**src/rtl/uart_tx_param.sv**
```systemverilog
// uart_tx_param: parametrised UART transmitter.
// Serialises one word per valid/ready handshake, LSB first, as
// start bit, DATA_W data bits, optional parity bit and STOP_BITS stop bits.
// The bit period (baud_div clock cycles, 0 and 1 both mean 1) is latched
// when a word is accepted, so it can change between frames but not within one.
//
// Parameters:
//   DATA_W    data bits per frame (5..9)
//   PARITY    0 none, 1 odd, 2 even
//   STOP_BITS 1 or 2
//   DIV_W     width of the baud divisor
// Ports:
//   clk        system clock, rising edge
//   rst        asynchronous active-high reset
//   baud_div   clock cycles per bit, sampled on accept
//   tx_data    word to transmit
//   tx_valid   word available
//   tx_ready   block can accept a word (IDLE only)
//   tx         serial line, idles high, registered
//   busy       high outside IDLE, registered
//   done       one-cycle pulse in the last cycle of the final stop bit
//   state_dbg  current state encoding
module uart_tx_param #(
  parameter int DATA_W    = 8,
  parameter int PARITY    = 0,
  parameter int STOP_BITS = 1,
  parameter int DIV_W     = 16
) (
  input  logic              clk,
  input  logic              rst,
  input  logic [DIV_W-1:0]  baud_div,
  input  logic [DATA_W-1:0] tx_data,
  input  logic              tx_valid,
  output logic              tx_ready,
  output logic              tx,
  output logic              busy,
  output logic              done,
  output logic [2:0]        state_dbg
);

  typedef enum logic [2:0] {
    S_IDLE   = 3'd0,
    S_START  = 3'd1,
    S_DATA   = 3'd2,
    S_PARITY = 3'd3,
    S_STOP   = 3'd4
  } state_t;

  localparam logic [3:0]       LAST_DATA = 4'(DATA_W - 1);
  localparam logic [3:0]       LAST_STOP = 4'(STOP_BITS - 1);
  localparam logic [DIV_W-1:0] DIV_ONE   = DIV_W'(1);

  state_t state_q, state_d;

  logic [DIV_W-1:0]  div_q, div_eff;
  logic [DIV_W-1:0]  cnt_q, cnt_d;
  logic [3:0]        bit_q, bit_d;
  logic [DATA_W-1:0] shreg_q, shreg_d;
  logic              par_q, par_d;
  logic              tx_q, tx_d;
  logic              busy_q, busy_d;
  logic              done_q, done_d;
  logic              accept, bit_end;

  assign tx_ready  = (state_q == S_IDLE);
  assign accept    = tx_valid & tx_ready;
  assign div_eff   = (div_q == '0) ? DIV_ONE : div_q;
  assign bit_end   = (cnt_q == div_eff - DIV_ONE);
  assign tx        = tx_q;
  assign busy      = busy_q;
  assign done      = done_q;
  assign state_dbg = state_q;

  // State register.
  // NOTE: sequential blocks use non-blocking assignments so every register
  // samples the pre-edge values of the others.
  always_ff @(posedge clk or posedge rst) begin
    if (rst) state_q <= S_IDLE;
    else     state_q <= state_d;
  end

  // Next-state logic.
  // NOTE: every combinational output gets a default first so no latch is inferred.
  always_comb begin
    state_d = state_q;
    case (state_q)
      S_IDLE:   if (accept) state_d = S_START;
      S_START:  if (bit_end) state_d = S_DATA;
      S_DATA:   if (bit_end && bit_q == LAST_DATA)
                  state_d = (PARITY != 0) ? S_PARITY : S_STOP;
      S_PARITY: if (bit_end) state_d = S_STOP;
      S_STOP:   if (bit_end && bit_q == LAST_STOP) state_d = S_IDLE;
      default:  state_d = S_IDLE;
    endcase
  end

  // Datapath next values: baud and bit counters restart on every state
  // entry; the shift register and parity are loaded only on accept.
  always_comb begin
    cnt_d   = cnt_q + DIV_ONE;
    bit_d   = bit_q;
    shreg_d = shreg_q;
    par_d   = par_q;
    if (state_q == S_IDLE || state_d != state_q || bit_end) cnt_d = '0;
    if (state_d != state_q)
      bit_d = '0;
    else if (bit_end && (state_q == S_DATA || state_q == S_STOP))
      bit_d = bit_q + 4'd1;
    if (accept) begin
      shreg_d = tx_data;
      par_d   = (PARITY == 1) ? ~^tx_data : ^tx_data;
    end else if (state_q == S_DATA && bit_end) begin
      shreg_d = shreg_q >> 1;
    end
  end

  // Output decode from the next state, so that the registered outputs line
  // up with the state they belong to (tx falls in the first START cycle and
  // done marks the last cycle of the final stop bit).
  always_comb begin
    tx_d = 1'b1;
    case (state_d)
      S_START:  tx_d = 1'b0;
      S_DATA:   tx_d = shreg_d[0];
      S_PARITY: tx_d = par_d;
      default:  tx_d = 1'b1;
    endcase
    busy_d = (state_d != S_IDLE);
    done_d = (state_d == S_STOP) && (cnt_d == div_eff - DIV_ONE) &&
             (bit_d == LAST_STOP);
  end

  // Output registers. tx resets straight to the mark level so an aborted
  // frame never leaves a stray low on the line.
  always_ff @(posedge clk or posedge rst) begin
    if (rst) begin
      tx_q   <= 1'b1;
      busy_q <= 1'b0;
      done_q <= 1'b0;
    end else begin
      tx_q   <= tx_d;
      busy_q <= busy_d;
      done_q <= done_d;
    end
  end

  // Datapath registers.
  always_ff @(posedge clk or posedge rst) begin
    if (rst) begin
      div_q   <= '0;
      cnt_q   <= '0;
      bit_q   <= '0;
      shreg_q <= '0;
      par_q   <= 1'b0;
    end else begin
      if (accept) div_q <= baud_div;
      cnt_q   <= cnt_d;
      bit_q   <= bit_d;
      shreg_q <= shreg_d;
      par_q   <= par_d;
    end
  end

endmodule
```
**config.mk**
```make
export PLATFORM = ihp-sg13g2
export DESIGN_NAME = uart_tx_param
export DESIGN_NICKNAME = d
export VERILOG_FILES = /design/src/rtl/uart_tx_param.sv
export SDC_FILE = /design/constraint.sdc
export NUM_CORES = 1
export LEC_CHECK = 0
export BUFFER_PORTS_ARGS = -buffer_cell sg13g2_buf_2
export CORE_MARGIN = 25
export CORE_UTILIZATION = 30
export CTS_BUF_LIST = sg13g2_buf_16
export CTS_CLUSTER_SIZE = 6
export DETAILED_ROUTE_END_ITERATION = 8
export PLACE_DENSITY = 0.46
export SETUP_SLACK_MARGIN = 0.02
export SYNTH_ARGS = -nofsm -noshare
export SYNTH_HDL_FRONTEND = slang
export SYNTH_SLANG_ARGS = --single-unit
```
**constraint.sdc**
```tcl
create_clock -name clk -period 2.5 [get_ports clk]
set_input_delay 0.25 -clock clk [delete_from_list [all_inputs] [get_ports clk]]
set_output_delay 0.25 -clock clk [all_outputs]
set_load 0.01 [all_outputs]
```
==> results of run 1 <==
stage by stage:
step | utilization (%) | area [µm²] | setup WS [ns]
CTS | 34.40 | 7644 | 0.07070
finish | 34.88 | 7751 | 0.1206
global placement | 32.44 | 7209 | 0.1232
detailed placement | 32.44 | 7209 | 0.1014
global route | 34.88 | 7751 | -0.006264
floorplan | - | 6862 | 0.2817
layout make-up:
class | instances | area, µm²
clock inverter | 5 | 27.22
multi-input combinational | 360 | 3886
clock buffer | 9 | 408.2
fill | 1490 | 14470
inverter | 21 | 114.3
sequential | 51 | 2498
timing repair buffer | 98 | 816.5
placed cells by master, fill, tap and decap left out, types with 6 or more instances in the layout:
| cell type | instances |
|---|---|
| buf_1 | 54 |
| nand2_1 | 51 |
| dfrbpq_1 | 51 |
| buf_2 | 41 |
| nor2_1 | 38 |
| o21ai_1 | 37 |
| xnor2_1 | 35 |
| inv_1 | 26 |
| a21oi_1 | 21 |
| mux2_1 | 21 |
| nor3_1 | 16 |
| nor4_1 | 13 |
| nand3_1 | 13 |
| xor2_1 | 13 |
| a22oi_1 | 13 |
| nand4_1 | 10 |
| and2_1 | 9 |
| nand2b_1 | 9 |
| buf_16 | 9 |
| or2_1 | 8 |
| or4_1 | 8 |
| nor4_2 | 7 |
| nor2b_1 | 7 |
| nand3b_1 | 6 |
| a21o_1 | 6 |
state kept, by name, summed over array words and instances, names as in the netlist:
name / count
cnt_q: 16
div_q: 16
shreg_q: 8
bit_q: 4
state_dbg: 3
busy: 1
done: 1
par_q: 1
tx: 1
metal layers:
layer	part of all wire [%]	global-route usage [%]	up-vias	wire (µm)
Metal4	2.6	0	0	392
Metal2	50	12.18	1596	7533
Metal1	-	-	1819	-
Metal3	47	8.428	84	7029
Metal5	0	0	-	0
power groups by stage:
stage,clock (mW),sequential [mW],combinational [mW]
2_1_floorplan,0,1.09,0.0170
3_3_place_gp,0,1.09,0.0403
3_5_place_dp,0,1.09,0.0405
4_1_cts,0.814,1.08,0.0407
5_1_grt,0.843,1.08,0.0435
6_report,0.797,1.08,0.0395
worst min-delay path, cell delays in order:
cell,delay [ns]
buf_2,0.06
nand2_1,0.03
o21ai_1,0.04
cells by family (layout without fill, tap and decap cells):
group,after synthesis,after routing
flops,51,51
buf+inv,63,133
mux,21,21
xor+xnor,48,48
simple gates,209,209
compound gates,82,82
timing repair:
action,CTS,global route
hold buffers,0,0
setup buffers,0,7
setup endpoints to repair,0,10
gates resized for setup,0,10
worst paths after layout:
kind / end / slack (ns)
min in group asynchronous: tx / 0.40
min reg2reg: par_q / 0.29
max reg2reg: done / 0.12
max in group asynchronous: div_q[10] / 1.46
max: done / 0.12
min: div_q[1] / 0.24
==> impl_summary.log, run 1 <==
INFO  metric mappedNetlistNets = 501
INFO  metric detail_route.vias_per_cell = around 6.4
INFO  metric slowest_delay = between 0.2 and 0.3 ns
INFO  metric proportion_of_power_drawn_by_flip_flops_and_latches = between 50% and 60%
INFO  metric post_synth_instance_area = a little under 7000 µm²
INFO  metric finalSetupTns = 0 ns
INFO  metric share_of_total_power_in_combinational_logic = around 2.1%
INFO  metric post_route_cells_drive_above_1_share = 11.58%
INFO  metric timing.final.crit_share = a little over nine tenths
INFO  metric path_delay_family = simple AND/OR/NAND/NOR gates
INFO  metric setup.worst_path.end_class = register
INFO  metric antenna_cells_inserted = 0
INFO  metric hold_slack = 0.2437 ns
INFO  metric timing.critical_path.required = about 2.5 ns
INFO  metric power_per_cell_area = approximately 250 nW/µm²
INFO  metric clock_tree_from_tritoncts = built
INFO  metric grt_setup_unrepaired = yes
INFO  metric maximum_clock_frequency = roughly 420 MHz
INFO  metric placedCellCount = 523
INFO  metric antenna_violating_nets_post_route = 0
INFO  metric vdd_drop_max = around 3500 µV
INFO  metric power.switching_fraction = between 15 and 20%
INFO  metric postSynthCellCount = around 470
INFO  metric worst-path-stages = 12
INFO  metric synthFlopType = dfrbpq_1
INFO  metric synthesis.yosys.warnings = 1
INFO  metric yosys-top-cells-area = dfrbpq_1 36%, xnor2_1 7.4%, mux2_1 5.6%, nand2_1 5.4%, o21ai_1 4.9%
INFO  metric worst-endpoint-arrival = roughly 2.4 ns
INFO  metric number_of_max_fanout_violations_in_the_final_report = 0
INFO  metric hold_class = input pin to register
INFO  metric wire_per_inst = around 27 µm
INFO  metric initial_antenna_violation_count = 0
INFO  metric die_h = ~200 µm
INFO  metric post_layout_nonfiller_instances = between 500 and 600
INFO  metric dr.pass1.iters = 4
INFO  metric placeableCoreArea = roughly 22000 µm²
INFO  metric ios = 34
INFO  metric insertion_delay = between 0.15 and 0.2 ns
INFO  metric drt-total-wl = between 10000 and 15000 µm
INFO  metric num_cts_buffers = 9
INFO  metric max_cap_violation_count = 0
INFO  metric worstPathBufferInverterCount = 1
INFO  metric htreeDepth = 3
INFO  metric io_buffers = 33
INFO  metric critPathMostFrequentCell = or4_1
INFO  metric worst_setup_path_startpoint = div_q[10]
INFO  metric post_synth_xor_area_fraction = ~10%
INFO  metric cellInternalPower = between 1.5 and 2 mW
INFO  metric cts_root_buffer = buf_16
INFO  metric place_hpwl = 11900 µm
INFO  metric clock-skew-final = 0.002431 ns
INFO  metric synth_area_leader_cell = dfrbpq_1
INFO  metric cts.sink_count = 51
INFO  metric power.clock.fraction = between 40% and 50%
INFO  metric global_route_wire_length_before_repair = around 23000 µm
INFO  metric final_period_minus_worst_setup_slack = around 2.4 ns
INFO  metric synth_cell_type_count = 31
INFO  metric static-leakage-power = between 900 and 1000 nW
INFO  metric drt_first_iter_violations = 194
INFO  metric first_global_vias = 3474
INFO  metric area_enclosed_by_the_die_boundary = just over 40000 µm²
INFO  metric die_x = ~200 µm
INFO  metric timing.slew.headroom = 88.16%
INFO  metric muxShareOfSynthArea = between 5 and 6%
INFO  metric overall_via_count_from_detail_route = about 3500
INFO  metric synth_comb_area_leader = simple AND/OR/NAND/NOR gates
INFO  metric tightestPinTransition = approximately 0.30 ns
INFO  metric maximum_number_of_pins_on_one_net_before_global_route_repair = 9
INFO  metric crit_chain = or4_1, or4_1, mux2_1, xor2_1, or4_1, or4_1, buf_8, o21ai_1, a21o_1, a22oi_1, nor4_2, and4_1
INFO  metric synth.top_cell.area_share = 36.41%
INFO  metric taps = 0
INFO  metric synth.cells.most_frequent = 51 x dfrbpq_1, 51 x nand2_1, 38 x nor2_1
INFO  metric totalPowerFinal = around 1.9 mW
INFO  metric setup.worst_path.class = register to register
INFO  metric initial_core_util = 30.88%
INFO  metric postSynthAreaPerCell = approximately 14 µm²
INFO  metric run_status = completed
INFO  metric worst-r2r-cell-count = 12
INFO  metric cp_slowest_cell = or4_1
INFO  metric std_cell_rows = 39
INFO  metric power.net_switching = roughly 0.29 mW
INFO  metric clk_transition_reported_paths = roughly 0.020 ns
INFO  metric finalMaxSlewViolations = 0
INFO  metric place.gp.congestion = 0.4757
INFO  metric report.final.setup_viol = 0
INFO  metric worst_setup_path_start_kind = register
INFO  metric globalRouteTotalUtil = just over 5%
INFO  metric hp_start = baud_div[1]
INFO  metric post-route-drc-count = 0
INFO  metric rr_startpoint = div_q[10]
INFO  metric sequential_area_share_after_synthesis = 36.41%
INFO  metric whs_path_depth = 3
INFO  metric maximum_fanout_count_along_the_critical_path = 8
INFO  metric globalRouteOverflowTotal = 0
INFO  metric clock_path_buffers = 2
INFO  metric synth_compound_gate_area_share = between 10% and 20%
INFO  metric syn2layout_area_growth = 12.96%
INFO  metric synth.ff_latch_count = between 50 and 60
INFO  metric number_of_nets_at_the_end_of_the_flow = 568
INFO  metric timing_hold_violations_final = 0
INFO  metric synth-simple-area-share = 28.53%
Power figures use the tool's default switching activity.
==> run 2, diff against run 1 <==
==> constraint.sdc (replaced) <==
create_clock -name clk -period 2.5 [get_ports clk]
set_input_delay 0.125 -clock clk [delete_from_list [all_inputs] [get_ports clk]]
set_output_delay 0.125 -clock clk [all_outputs]
set_load 0.01 [all_outputs]
==> run 2 against run 1 <==
Against the previous run: clock power about the same; clock skew up 0.0034 ns; worst setup slack worse by 0.024 ns; die area unchanged; critical endpoint unchanged; via count up 1.1%; core utilization up 0.93 points.
==> impl_summary.log, run 2 (same netlist as run 1, synthesis figures left out) <==
INFO  metric taps = 0 (unchanged)
INFO  metric whs_path_depth = 3 (unchanged)
INFO  metric timing.slew.headroom = 87.55% (-0.61 points)
INFO  metric timing_hold_violations_final = 0 (unchanged)
INFO  metric detail_route.vias_per_cell = 6.281 (-2.4%)
INFO  metric io_buffers = 33 (unchanged)
INFO  metric fin_area = 7958 µm² (+2.7%)
INFO  metric mostFrequentLayoutCell = buf_1
INFO  metric syn2layout_area_growth = 15.97%
INFO  metric reg2reg_slack = 0.1 ns (-0.02 ns)
INFO  metric setup.worst_path.end_class = register
INFO  metric maximum_fanout_count_along_the_critical_path = 7 (-1)
INFO  metric hold_class = input pin to register
INFO  metric report.final.setup_viol = 0 (unchanged)
INFO  metric overall_via_count_from_detail_route = 3536 (+1.1%)
INFO  metric share_of_total_power_in_combinational_logic = 2.0% (about the same)
INFO  metric placement.cell_area = 7183 µm² (-0.35%)
INFO  metric area_enclosed_by_the_die_boundary = 40500 µm² (unchanged)
INFO  metric num_cts_buffers = 9 (unchanged)
INFO  metric cts.sink_count = 51 (unchanged)
INFO  metric worst_setup_path_start_kind = register
INFO  metric vdd_drop_max = 5358 µV (+52%)
INFO  metric maximum_clock_frequency = 416.0 MHz (-1.0%)
INFO  metric dr.pass1.iters = 4 (unchanged)
INFO  metric timing.critical_path.required = 2.55 ns (about the same)
INFO  metric number_of_max_fanout_violations_in_the_final_report = 0 (unchanged)
INFO  metric cellInternalPower = 1.629 mW (about the same)
INFO  metric setup.worst_path.class = register to register
INFO  metric wire_per_inst = 26.83 µm (-2.4%)
INFO  metric clock_tree_from_tritoncts = built
INFO  metric ios = 34 (unchanged)
INFO  metric globalRouteOverflowTotal = 0 (unchanged)
INFO  metric crit_chain = nor4_2, buf_2, nand4_1, buf_2, xnor2_1, a221oi_1, nand4_1, or4_1, buf_8, o21ai_1, a21o_1, a22oi_1, nor4_2, and4_1
INFO  metric clk_transition_reported_paths = 0.02 ns (about the same)
INFO  metric placeableCoreArea = 22220 µm² (unchanged)
INFO  metric die_x = 201.2 µm (unchanged)
INFO  metric drt_first_iter_violations = 169 (-13%)
INFO  metric post_route_cells_drive_above_1_share = 14.03% (+2.5 points)
INFO  metric regToRegEndpoint = done
INFO  metric static-leakage-power = 920.5 nW (-1.1%)
INFO  metric maximum_number_of_pins_on_one_net_before_global_route_repair = 9 (unchanged)
INFO  metric insertion_delay = 0.17 ns (about the same)
INFO  metric global_route_wire_length_before_repair = 23260 µm (+1.0%)
INFO  metric tightestPinTransition = 0.3121 ns (+0.01520 ns)
INFO  metric worst-endpoint-arrival = 2.45 ns (+0.03 ns)
INFO  metric hp_start = baud_div[5]
INFO  metric cp_slowest_cell = or4_1
INFO  metric place.gp.congestion = 0.4788 (+0.65%)
INFO  metric clock-skew-final = 0.005854 ns (+0.003424 ns)
INFO  metric std_cell_rows = 39 (unchanged)
INFO  metric timing.final.crit_share = 96.15% (+0.98 points)
INFO  metric worst_setup_path_startpoint = div_q[8]
INFO  metric initial_core_util = 30.88% (unchanged)
INFO  metric proportion_of_power_drawn_by_flip_flops_and_latches = 56.3% (about the same)
INFO  metric finalMaxSlewViolations = 0 (unchanged)
INFO  metric antenna_violating_nets_post_route = 0 (unchanged)
INFO  metric slowest_delay = 0.30 ns (about the same)
INFO  metric run_status = completed
INFO  metric htreeDepth = 3 (unchanged)
INFO  metric antenna_cells_inserted = 0 (unchanged)
INFO  metric initial_antenna_violation_count = 0 (unchanged)
INFO  metric post-route-drc-count = 0 (unchanged)
INFO  metric power_per_cell_area = 241.1 nW/µm² (-2.5%)
INFO  metric place_hpwl = 12020 µm (+0.97%)
INFO  metric final_period_minus_worst_setup_slack = 2.404 ns (+0.02446 ns)
INFO  metric hold_slack = 0.1187 ns (-0.1250 ns)
INFO  metric globalRouteTotalUtil = 5.102% (+0.046 points)
INFO  metric leading_cell_types_in_the_layout_fill_and_taps_excluded = 71 x buf_1, 50 x nand2_1, 43 x dfrbpq_1, 43 x buf_2
INFO  metric rr_startpoint = div_q[8]
INFO  metric worst-r2r-cell-count = 14 (+2)
INFO  metric power.net_switching = 0.2889 mW (+0.38%)
INFO  metric die_h = 201.2 µm (unchanged)
INFO  metric number_of_nets_at_the_end_of_the_flow = 587 (+3.3%)
INFO  metric max_cap_violation_count = 0 (unchanged)
INFO  metric min_to = div_q[5]
INFO  metric drt-total-wl = 15110 µm (+1.0%)
INFO  metric largest_registers = cnt_q (16), div_q (16), shreg_q (8)
INFO  metric power.clock.fraction = 41.6% (about the same)
INFO  metric clock_path_buffers = 2 (unchanged)
INFO  metric grt_setup_unrepaired = yes
INFO  metric cts_root_buffer = buf_16
INFO  metric first_global_vias = 3534 (+1.7%)
INFO  metric power.switching_fraction = 15.06% (+0.045 points)
run 2: changes by cell type in the layout (fill, tap and decap cells not counted), sizes merged:
cell / before / now
buf: 107 / 126
run 2: cell type report:
| class | count | area [µm²] |
|---|---|---|
| Multi-Input combinational cell | 360 | 3928 |
| Timing Repair Buffer | 117 | 967.1 |
| Fill cell | 1482 | 14260 |
| Clock buffer | 9 | 408.2 |
| Inverter | 21 | 114.3 |
| Clock inverter | 5 | 27.22 |
| Sequential cell | 51 | 2513 |
run 2: metrics by stage:
| stage | TNS (ns) | power (mW) | cells | setup slack [ns] | utilization [%] |
|---|---|---|---|---|---|
| after global routing | -0.007549 | 1.963 | 563 | -0.005698 | 35.82 |
| after global placement | 0 | 1.128 | 521 | 0.06743 | 32.33 |
| after floorplan | 0 | 1.107 | 474 | 0.2817 | - |
| final | 0 | 1.918 | 563 | 0.09618 | 35.82 |
| after detailed placement | 0 | 1.129 | 521 | 0.01813 | 32.33 |
| after CTS | 0 | 1.934 | 539 | 0.03991 | 34.43 |
run 2: metal layers:
layer   global-route usage, %  routed length [µm]  part of all wire [%]  vias to the layer above
Metal1                      -                   -                     -                     1854
Metal4                 0.1216                 565                   3.7                        0
Metal2                  11.93                7521                    50                     1585
Metal5                      0                   0                     0                        -
Metal3                  8.696                7020                    46                       97
run 2: worst max-delay path: cells and delay by family (launching register included):
family | cells | cell delay (ns)
compound gates | 4 | 0.54
buf+inv | 3 | 0.36
flops | 1 | 0.19
simple gates | 6 | 1.12
xor+xnor | 1 | 0.09
run 2: how the worst max path moves through the flow:
stage,to
after global routing,done
after CTS,done
final,done
after global placement,done
after detailed placement,done
after floorplan,done
run 2: repair_timing:
item / CTS / global route
setup endpoints to repair: 1 / 11
hold endpoints to repair: 0 / 0
pin swaps: 2 / 24
setup buffers: 4 / 24
hold buffers: 0 / 0
gates resized for setup: 1 / 25
run 2: power by group through the flow:
stage	clock [mW]	sequential, mW	combinational [mW]
finish	0.798	1.08	0.0393
global route	0.839	1.08	0.0435
CTS	0.814	1.08	0.0403
detailed placement	0	1.09	0.0404
global placement	0	1.09	0.0395
floorplan	0	1.09	0.0170
